$ cat config.mk
export PLATFORM = asap7
export DESIGN_NAME = lv_bist_seq
export DESIGN_NICKNAME = d
export VERILOG_FILES = /design/src/rtl/lv_bist_pkg.sv /design/src/rtl/lv_bist_timer.sv /design/src/rtl/lv_bist_seq.sv
export SDC_FILE = /design/constraint.sdc
export NUM_CORES = 1
export LEC_CHECK = 0
export BUFFER_PORTS_ARGS = -buffer_cell BUFx2_ASAP7_75t_R
export CORE_MARGIN = 1
export CORE_UTILIZATION = 47
export CORNER = TC
export CTS_CLUSTER_DIAMETER = 30
export DETAILED_ROUTE_END_ITERATION = 7
export PLACE_DENSITY = 0.67
export SYNTH_ARGS = -nofsm -noshare
export SYNTH_HDL_FRONTEND = slang
export SYNTH_SLANG_ARGS = --single-unit
$ cat constraint.sdc
# times in ps, capacitances in fF
create_clock -name i_clk -period 1180 [get_ports i_clk]
set_input_delay 118 -clock i_clk [delete_from_list [all_inputs] [get_ports i_clk]]
set_output_delay 118 -clock i_clk [all_outputs]
set_load 5 [all_outputs]
$ cat src/rtl/lv_bist_pkg.sv
// lv_bist_pkg: shared FSM state type and time-window helper for the LV BIST blocks
package lv_bist_pkg;
  typedef enum logic [2:0] {IDLE, SETTLE, ITEM, ITEM_GAP, LBIST, DONE, ABORT} bist_seq_st_e;
  function automatic int unsigned us2cyc(input int unsigned us, input int unsigned clk_m);
    return us * clk_m;
  endfunction
endpackage

$ cat src/rtl/lv_bist_timer.sv
// lv_bist_timer: saturating window counter with clear; o_exp flags the count has reached i_win
module lv_bist_timer #(
  parameter int W = 8
) (
  input  logic         i_clk,
  input  logic         i_rst,
  input  logic         i_clr,
  input  logic [W-1:0] i_win,
  output logic         o_exp
);
  logic [W-1:0] cnt;
  // count up from zero after each clear and stick at all-ones
  always_ff @(posedge i_clk or posedge i_rst)
    if (i_rst) cnt <= '0;
    else if (i_clr) cnt <= '0;
    else if (!(&cnt)) cnt <= cnt + 1'b1;
  assign o_exp = cnt >= i_win;
endmodule

$ cat src/rtl/lv_bist_seq.sv
// lv_bist_seq: LV self-test sequencer (analog items then logic BIST); LV_BIST_SEQ_ABORT_ON_FAIL_EN skips the rest after the first item fail
module lv_bist_seq
  import lv_bist_pkg::*;
#(
  parameter int unsigned CLK_M        = 48,
  parameter int unsigned NUM_ITEM     = 4,
  parameter int unsigned ITEM_TMO_US  = 100,
  parameter int unsigned LBIST_TMO_US = 500,
  parameter int unsigned SETTLE_US    = 10
) (
  input  logic                i_clk,
  input  logic                i_rst,
  input  logic                i_bist_req,
  output logic [NUM_ITEM-1:0] o_item_en,
  input  logic [NUM_ITEM-1:0] i_item_done,
  input  logic [NUM_ITEM-1:0] i_item_fail,
  output logic                o_lbist_start,
  input  logic                i_lbist_done,
  input  logic                i_lbist_fail,
  output logic                o_busy,
  output logic                o_done,
  output logic [NUM_ITEM-1:0] o_fail_vec,
  output logic                o_lbist_fail,
  output logic                o_bist_pass
);
  localparam int unsigned SET_C = us2cyc(SETTLE_US, CLK_M);
  localparam int unsigned ITM_C = us2cyc(ITEM_TMO_US, CLK_M);
  localparam int unsigned LB_C  = us2cyc(LBIST_TMO_US, CLK_M);
  localparam int unsigned MX1   = LB_C > ITM_C ? LB_C : ITM_C;
  localparam int unsigned MAX_C = MX1 > SET_C ? MX1 : SET_C;
  localparam int TW = $clog2(MAX_C + 1);
  localparam int IW = NUM_ITEM > 1 ? $clog2(NUM_ITEM) : 1;
  bist_seq_st_e st, st_d;
  logic [IW-1:0] idx, idx_d;
  logic [NUM_ITEM-1:0] fail_vec_d, done_q, fail_q;
  logic lbist_fail_d, pass_d, req_q, lb_done_q, lb_fail_q, tmr_exp;
  logic [TW-1:0] win;
  assign win = st == SETTLE ? TW'(SET_C - 1) : st == LBIST ? TW'(LB_C - 1) : TW'(ITM_C - 1);
  lv_bist_timer #(.W(TW)) u_tmr (
    .i_clk(i_clk),
    .i_rst(i_rst),
    .i_clr(st_d != st),
    .i_win(win),
    .o_exp(tmr_exp)
  );
  // next state and result updates; a dropped request outside IDLE/DONE/ABORT aborts
  always_comb begin
    st_d = st;
    idx_d = idx;
    fail_vec_d = o_fail_vec;
    lbist_fail_d = o_lbist_fail;
    pass_d = o_bist_pass;
    if (st == IDLE) begin
      if (i_bist_req && !req_q) begin
        st_d = SETTLE;
        idx_d = '0;
        fail_vec_d = '0;
        lbist_fail_d = 1'b0;
        pass_d = 1'b0;
      end
    end else if (!i_bist_req && st != DONE && st != ABORT) begin
      st_d = ABORT;
      pass_d = 1'b0;
    end else begin
      case (st)
        SETTLE: if (tmr_exp) st_d = ITEM;
        ITEM: if (done_q[idx] || tmr_exp) begin
          st_d = ITEM_GAP;
          fail_vec_d[idx] = done_q[idx] ? fail_q[idx] : 1'b1;
        end
        ITEM_GAP: begin
`ifdef LV_BIST_SEQ_ABORT_ON_FAIL_EN
          if (o_fail_vec[idx]) st_d = DONE;
          else
`endif
          if (idx == IW'(NUM_ITEM - 1)) st_d = LBIST;
          else begin
            st_d = ITEM;
            idx_d = idx + 1'b1;
          end
        end
        LBIST: if (lb_done_q || tmr_exp) begin
          st_d = DONE;
          lbist_fail_d = lb_done_q ? lb_fail_q : 1'b1;
        end
        default: st_d = IDLE;
      endcase
      if (st_d == DONE) pass_d = ~(|fail_vec_d | lbist_fail_d);
    end
  end
  // state, input samples and registered outputs derived from the next state
  always_ff @(posedge i_clk or posedge i_rst)
    if (i_rst) begin
      st <= IDLE;
      idx <= '0;
      req_q <= 1'b0;
      done_q <= '0;
      fail_q <= '0;
      lb_done_q <= 1'b0;
      lb_fail_q <= 1'b0;
      o_item_en <= '0;
      o_lbist_start <= 1'b0;
      o_busy <= 1'b0;
      o_done <= 1'b0;
      o_fail_vec <= '0;
      o_lbist_fail <= 1'b0;
      o_bist_pass <= 1'b0;
    end else begin
      st <= st_d;
      idx <= idx_d;
      req_q <= i_bist_req;
      done_q <= i_item_done & o_item_en;
      fail_q <= i_item_fail;
      lb_done_q <= i_lbist_done & o_lbist_start;
      lb_fail_q <= i_lbist_fail;
      o_item_en <= st_d == ITEM ? NUM_ITEM'(1) << idx_d : '0;
      o_lbist_start <= st_d == LBIST;
      o_busy <= st_d inside {SETTLE, ITEM, ITEM_GAP, LBIST};
      o_done <= st_d == DONE;
      o_fail_vec <= fail_vec_d;
      o_lbist_fail <= lbist_fail_d;
      o_bist_pass <= pass_d;
    end
endmodule

==> metrics.md, run 1 <==
| Metric | Value |
|---|---|
| Status | `complete, no violations` |
| Period minus WS final | `483 ps` |
| Initial Utilization | `0.485` |
| Slew @ Worst Pin | `153 ps` |
| Total negative setup slack | `0 ps` |
| WL M2 | `268 um` |
| Final slew viol count | `0` |
| Sequential fraction of the synthesis area | `0.425` |
| Max stage delay cell, worst path | `DFFASRHQNx1` |
| Root buffer cell | `BUFx2` |
| Max_slew headroom | `0.522` |
| Die height | `11.1 um` |
| Share of post-route cells with drive strength above 1 | `0.289` |
| Post-CTS Setup Repair Bufs | `0` |
| M4 routed WL | `78 um` |
| Post-place setup slack | `710 ps` |
| CP arrival | `531 ps` |
| RSZ-0062 raised after global routing | `false` |
| Core area | `80.8 um2` |
| Synth cell types | `39` |
| Overall Power | `0.150 mW` |
| Post-route cell area | `44.5 um2` |
| Synth-to-layout area growth | `13.3%` |
| Total grt overflow | `0` |
| DRT Wirelength | `694 um` |
| Synth Instances | `281` |
| Fmax | `2070 MHz` |
| Residual DRC | `0` |
| Max Cap Violations | `0` |
| Critical Path, Cell by Cell | `INVx1 > AND2x2 > OR4x1 > AO211x2 > AO21x2 > AOI211x1 > OA31x2 > OR3x1 > AO22x2` |
| Peak VDD IR | `0.974 mV` |
| Vias | `2713` |
| CTS clock-pin slew for the worst setup and hold paths | `45 ps` |
| Final Non-Filler Cells | `412` |
| Setup ws final | `697 ps` |
| Buffers on Ports | `25` |
| GRT Total Usage | `0.0712` |
| Post-layout nets | `358` |
| CTS Sinks | `44` |
| Worst Path Required | `1228 ps` |
| Worst path bufs/invs | `1` |
| First-pass GRT wire length | `1.15 mm` |
| Vias in the first global route | `2459` |
| WHS Endpoint | `fail_q[2]` |
| Inserted Clock Buffers | `5` |
| Insertion delay of the later-clocked pin in the worst-skew pair | `58 ps` |
| Iter 0 DRT Violations | `81` |
| Routed vias/inst | `6.58` |
| Fin Clk Skew | `7.23 ps` |
| Crit path largest cell delay | `107 ps` |
| Post-DRT Antenna Nets | `0` |
| Reg2Reg Launch Point | `st[2]` |
| Routed WL per cell | `1.68 um` |
| PwrDens | `3370 mW/mm2` |
| Chip Width | `11.1 um` |
| Largest net degree at the start of global routing | `45` |
| Critical Path Source Type | `flop` |
| Reg-to-reg endpoint | `o_busy` |
| Final setup viols | `0` |
| Row cnt | `33` |
| Final worst path period share | `0.410` |
| Final Hold Viols | `0` |
| DR pass1 iterations | `4` |
| Critical path class | `flop to flop` |
| Ports | `26` |
| Critical path's top delay family | `compound AO/OA/AOI/OAI gates` |
| Synth warn | `1` |
| Mean Syn Cell Area | `0.140 um2` |
| Hold buffers post-CTS | `0` |
| Post-DP Area | `43.8 um2` |
| Synth Register Bits | `44` |
| Antenna cell count | `0` |
| HPWL after detailed placement | `517 um` |
| Worst hold stages | `1` |
| P_leak | `30.9 nW` |
| Post-cts sizing count | `0` |
| WL M3 | `329 um` |
| Hold WC Path Type | `input pin to flop` |
| Final GP Congestion | `0.609` |
| Critical Path End Type | `flop` |
| Placed instance count | `404` |
| Clock Tree Buf Depth | `2` |
| Hold Crit Start | `i_item_fail[2]` |
| Synth Cell Area | `39.2 um2` |
| Reg-to-reg setup timing slack | `697 ps` |
| Htree depth | `2` |
| Die area | `124 um2` |
| CTS tree | `done` |
| R2r worst-path depth | `9` |
| Crit-path max FO | `14` |
sequential cells by signal, summed over array words and instances, names as in the netlist:
| signal | flops |
|---|---|
| done_q | 4 |
| fail_q | 4 |
| idx | 2 |
| lb_done_q | 1 |
| lb_fail_q | 1 |
| o_bist_pass | 1 |
| o_busy | 1 |
| o_done | 1 |
| o_fail_vec | 4 |
| o_item_en | 4 |
| o_lbist_fail | 1 |
| o_lbist_start | 1 |
| req_q | 1 |
| st | 3 |
| u_tmr.cnt | 15 |
cell usage after synthesis:
master	n	share of area
DFFASRHQNx1	44	0.43
INVx1	39	0.043
AND2x2	26	0.058
AND3x1	20	0.045
NAND2x1	18	0.040
AO21x1	15	0.033
OR3x1	15	0.033
OAI21x1	10	0.030
NOR2x1	9	0.020
BUFx2	8	0.015
OA21x2	8	0.021
AND4x1	6	0.016
OR2x2	6	0.013
OA211x2	5	0.015
AOI21x1	4	0.012
OA31x2	4	0.022
OR4x1	4	0.010
XNOR2x2	4	0.016
XOR2x2	4	0.016
AO32x1	3	0.0089
BUFx6f	3	0.011
OA22x2	3	0.011
OR5x1	3	0.0089
AO221x1	2	0.0074
AO22x1	2	0.0067
AOI211x1	2	0.0089
OAI22x1	2	0.0074
AND4x2	1	0.0030
AND5x1	1	0.0030
AO211x2	1	0.0059
AO21x2	1	0.0026
AO22x2	1	0.0037
AO31x2	1	0.0059
AOI221x1	1	0.0052
BUFx4f	1	0.0030
NAND3x1	1	0.0041
NOR3x1	1	0.0041
OR2x4	1	0.0030
TIEHIx1	1	0.0011
where the power goes:
part / switching, mW / internal [mW]
registers: 0.0109 / 0.0372
logic: 0.0447 / 0.0353
clock network: 0.0159 / 0.00575
total: 0.0715 / 0.0782
through the flow:
step                 util  hold WS (ps)
floorplan               -          55.8
global placement    0.542          57.9
detailed placement  0.542          58.0
CTS                 0.550          49.8
global route        0.550          46.7
finish              0.550          51.3
metal layers:
layer  vias up  global-route usage  share of wire
M1        1043                   -              -
M2        1494               0.170           0.39
M3         151               0.133           0.47
M4          25              0.0291           0.11
M5           0              0.0187          0.023
M6           0                   0              0
M7           -                   0              0
cell type report:
class,instances,area [um2]
Fill cell,453,36.4
Multi-Input combinational cell,185,19.7
Sequential cell,44,16.7
Tap cell,66,1.92
Tie cell,44,1.92
Timing Repair Buffer,26,1.91
Inverter,39,1.71
Clock buffer,5,0.365
Clock inverter,3,0.277
worst max-delay path by stage:
stage                              end    startpoint  slack (ps)  cells after the start
after detailed placement        o_busy         st[2]         710                      9
final                           o_busy         st[2]         697                      9
after global routing      o_item_en[2]         st[0]         680                      9
after CTS                       o_busy         st[2]         703                      9
after global placement          o_busy         st[2]         717                      9
after floorplan                 o_busy  u_tmr.cnt[1]         785                      9
layout by cell type (no fill, tap or decap), types with 5 or more instances in the layout:
cell	instances
DFFASRHQNx1	44
TIEHIx1	44
INVx1	39
BUFx2	30
AND2x2	26
AND3x1	20
NAND2x1	18
OR3x1	15
AO21x1	15
OAI21x1	10
NOR2x1	9
OA21x2	8
OR2x2	6
AND4x1	6
OA211x2	5
kinds of logic (layout without fill, tap and decap cells):
group,count (synthesis),count (layout),synth area share
compound gates,65,65,0.207
xor+xnor,8,8,0.0327
buf+inv,51,73,0.0725
flops,44,44,0.425
other cells,1,44,0.00111
simple gates,112,112,0.262
worst reg2reg max path: cells and delay by family, from the launching register on:
family	cells	stage delay (ps)
compound gates	5	188
simple gates	3	108
flops	1	107
buf+inv	1	71
Power figures use the tool's default switching activity.
==> inputs of run 2 (changes only) <==
--- a/config.mk
+++ b/config.mk
@@ -5,6 +5,7 @@
 export SDC_FILE = /design/constraint.sdc
 export NUM_CORES = 1
 export LEC_CHECK = 0
+export ABC_AREA = 1
 export BUFFER_PORTS_ARGS = -buffer_cell BUFx2_ASAP7_75t_R
 export CORE_MARGIN = 1
 export CORE_UTILIZATION = 47
==> constraint.sdc (replaced) <==
# times in ps, capacitances in fF
create_clock -name i_clk -period 480 [get_ports i_clk]
set_input_delay 48 -clock i_clk [delete_from_list [all_inputs] [get_ports i_clk]]
set_output_delay 48 -clock i_clk [all_outputs]
set_load 5 [all_outputs]
==> metrics.md, run 2 <==
| Metric | Value |
|---|---|
| Status | `complete, no violations` |
| RSZ-0062 raised after global routing | `false` |
| Most common cell in the synthesized netlist | `INVx1` |
| Filler Cells Inserted | `451` |
| Most instantiated cells after synthesis | `INVx1, DFFASRHQNx1, NOR2x1, NAND2x1, AOI21x1` |
| CP arrival | `477 ps` |
| Chip Width | `11.6 um` |
| Reg-to-reg endpoint | `o_bist_pass` |
| CTS tree | `done` |
| Residual DRC | `0` |
| CP Capture Point | `o_bist_pass` |
| Yosys top cell by area | `DFFASRHQNx1` |
| Max_slew headroom | `0.392` |
| Htree depth | `2` |
| Period minus WS final | `436 ps` |
| GRT Total Usage | `0.0636` |
| Vias in the first global route | `2511` |
| Synth-to-layout area growth | `16.4%` |
| Synth Instances | `294` |
| Ports | `26` |
| Fin Clk Skew | `6.24 ps` |
| Yosys top cell area share | `0.387` |
| Critical Path End Type | `flop` |
| Final slew viol count | `0` |
| Critical Path Source Type | `flop` |
| Inserted Clock Buffers | `5` |
| Sequential fraction of the synthesis area | `0.387` |
| Final worst path period share | `0.908` |
| Most frequent cells in the layout | `INVx1, BUFx2, DFFASRHQNx1, TIEHIx1, NOR2x1` |
| Async set-reset flop share out of synthesis | `1.00` |
| Root buffer cell | `BUFx2` |
| Share of post-route cells with drive strength above 1 | `0.286` |
| Total negative setup slack | `0 ps` |
| Row cnt | `35` |
| Max reg flops | `15` |
| Mean Syn Cell Area | `0.147 um2` |
| Hold WC Path Type | `input pin to flop` |
| Routed WL per cell | `1.45 um` |
| Iter 0 DRT Violations | `60` |
| Area contributors post-synth | `DFFASRHQNx1, NOR3x2, NOR2x1, INVx1, AOI21x1` |
| Post-layout nets | `397` |
| Overall Power | `0.441 mW` |
| Post-DRT Antenna Nets | `0` |
| Vias | `2562` |
| Synth Register Bits | `44` |
| Layout Utilization | `0.558` |
| Main flop type after synthesis | `DFFASRHQNx1` |
| Reg2Reg Launch Point | `st[0]` |
| Largest net degree at the start of global routing | `45` |
| Synth Cell Area | `43.1 um2` |
| Fmax | `2290 MHz` |
| Synth warn | `1` |
| First-pass GRT wire length | `1.11 mm` |
| Critical path class | `flop to flop` |
| Slew @ Worst Pin | `195 ps` |
| Insertion delay of the later-clocked pin in the worst-skew pair | `56 ps` |
| Buffers on Ports | `25` |
| DRT Wirelength | `660 um` |
| Total grt overflow | `0` |
| Clock Tree Buf Depth | `2` |
| Routed vias/inst | `5.63` |
| Reg-to-reg setup timing slack | `44 ps` |
| R2r worst-path depth | `15` |
| Crit. Startpoint | `st[0]` |
| CTS clock-pin slew for the worst setup and hold paths | `38 ps` |
| Final GP Congestion | `0.560` |
| Peak VDD IR | `4.00 mV` |
| Max Cap Violations | `0` |
| Crit-path max FO | `7` |
| DR pass1 iterations | `3` |
| CTS Sinks | `44` |
| Synth cell types | `33` |
| PwrDens | `8800 mW/mm2` |
| P_leak | `34.0 nW` |
| Worst Path Required | `521 ps` |
| Final setup viols | `0` |
| Most common cell after layout, fill and taps aside | `INVx1` |
| Core area | `89.8 um2` |
| Die area | `134 um2` |
| Antenna cell count | `0` |
| Initial Utilization | `0.480` |
| Largest reg by FF count | `u_tmr.cnt` |
| Final Hold Viols | `0` |
| Die height | `11.6 um` |
| Hold Crit Start | `i_lbist_done` |
| HPWL after detailed placement | `504 um` |
run 2: stage by stage:
stage | cells | worst slack [ps] | area [um2] | hold WS (ps)
2_1_floorplan | 337 | 52.5 | 45.0 | 37.6
3_3_place_gp | 432 | 48.8 | 48.3 | 53.5
3_5_place_dp | 432 | 44.3 | 48.3 | 53.5
4_1_cts | 449 | 41.6 | 49.7 | 0.104
5_1_grt | 455 | 24.5 | 50.2 | 0.531
6_report | 455 | 44.1 | 50.2 | 5.11
run 2: worst min path at each step:
stage,slack (ps),to,depth (start not counted)
after detailed placement,53,fail_q[0],1
after global routing,0.5,lb_done_q,2
after global placement,53,fail_q[0],1
after floorplan,38,fail_q[0],0
after CTS,0.1,fail_q[1],2
final,5,lb_done_q,2
run 2: worst max-delay path: stages (launching register included):
cell and delay, ps:
DFFASRHQNx1 99, INVx2 33, NAND3x2 28, NAND2x1 25
NAND3x2 26, NOR2x2 16, NAND3x1 21, NAND2x2 16
OAI21x1 25, BUFx3 33, INVx1 24, AOI21x1 19
NOR2x1 16, NOR2x1 14, NAND2x1 11, OAI21x1 12
run 2: what timing repair did:
action                    4_1_cts  5_1_grt
hold buffers                    9        6
hold endpoints to repair        6        6
gates resized for setup         0        0
setup buffers                   0        0
run 2: cell type report:
class | count | area (um2) | share of cell area
flip-flops and latches | 44 | 16.7 | 0.333
well taps | 70 | 2.04 | 0.0407
multi-input cells | 180 | 22.3 | 0.445
inverters | 62 | 2.81 | 0.0561
clock inverters | 1 | 0.0729 | 0.00145
tie cells | 44 | 1.92 | 0.0384
repair buffers | 47 | 3.65 | 0.0727
clock buffers | 7 | 0.642 | 0.0128
run 2: power breakdown:
group          internal, mW  switching (mW)
combinational        0.0844           0.196
sequential           0.0933         0.00967
clock                0.0223          0.0352
total                 0.200           0.241
run 2: cell families (layout without fill, tap and decap cells):
family / after synthesis / in the layout / share of synthesized area
other: 1 / 44 / 0.00101
and+or+nand+nor: 113 / 113 / 0.331
AOI/OAI and AO/OA: 57 / 57 / 0.151
DFF: 44 / 44 / 0.387
xor gates and xnor gates: 10 / 10 / 0.0372
buffers and inverters: 69 / 117 / 0.0937
run 2: layer usage:
layer,wire length [um],part of all wire,global-route usage
M7,0,0,0
M6,0,0,0
M5,22,0.033,0.0194
M4,32,0.048,0.0175
M3,349,0.53,0.138
M2,255,0.39,0.135
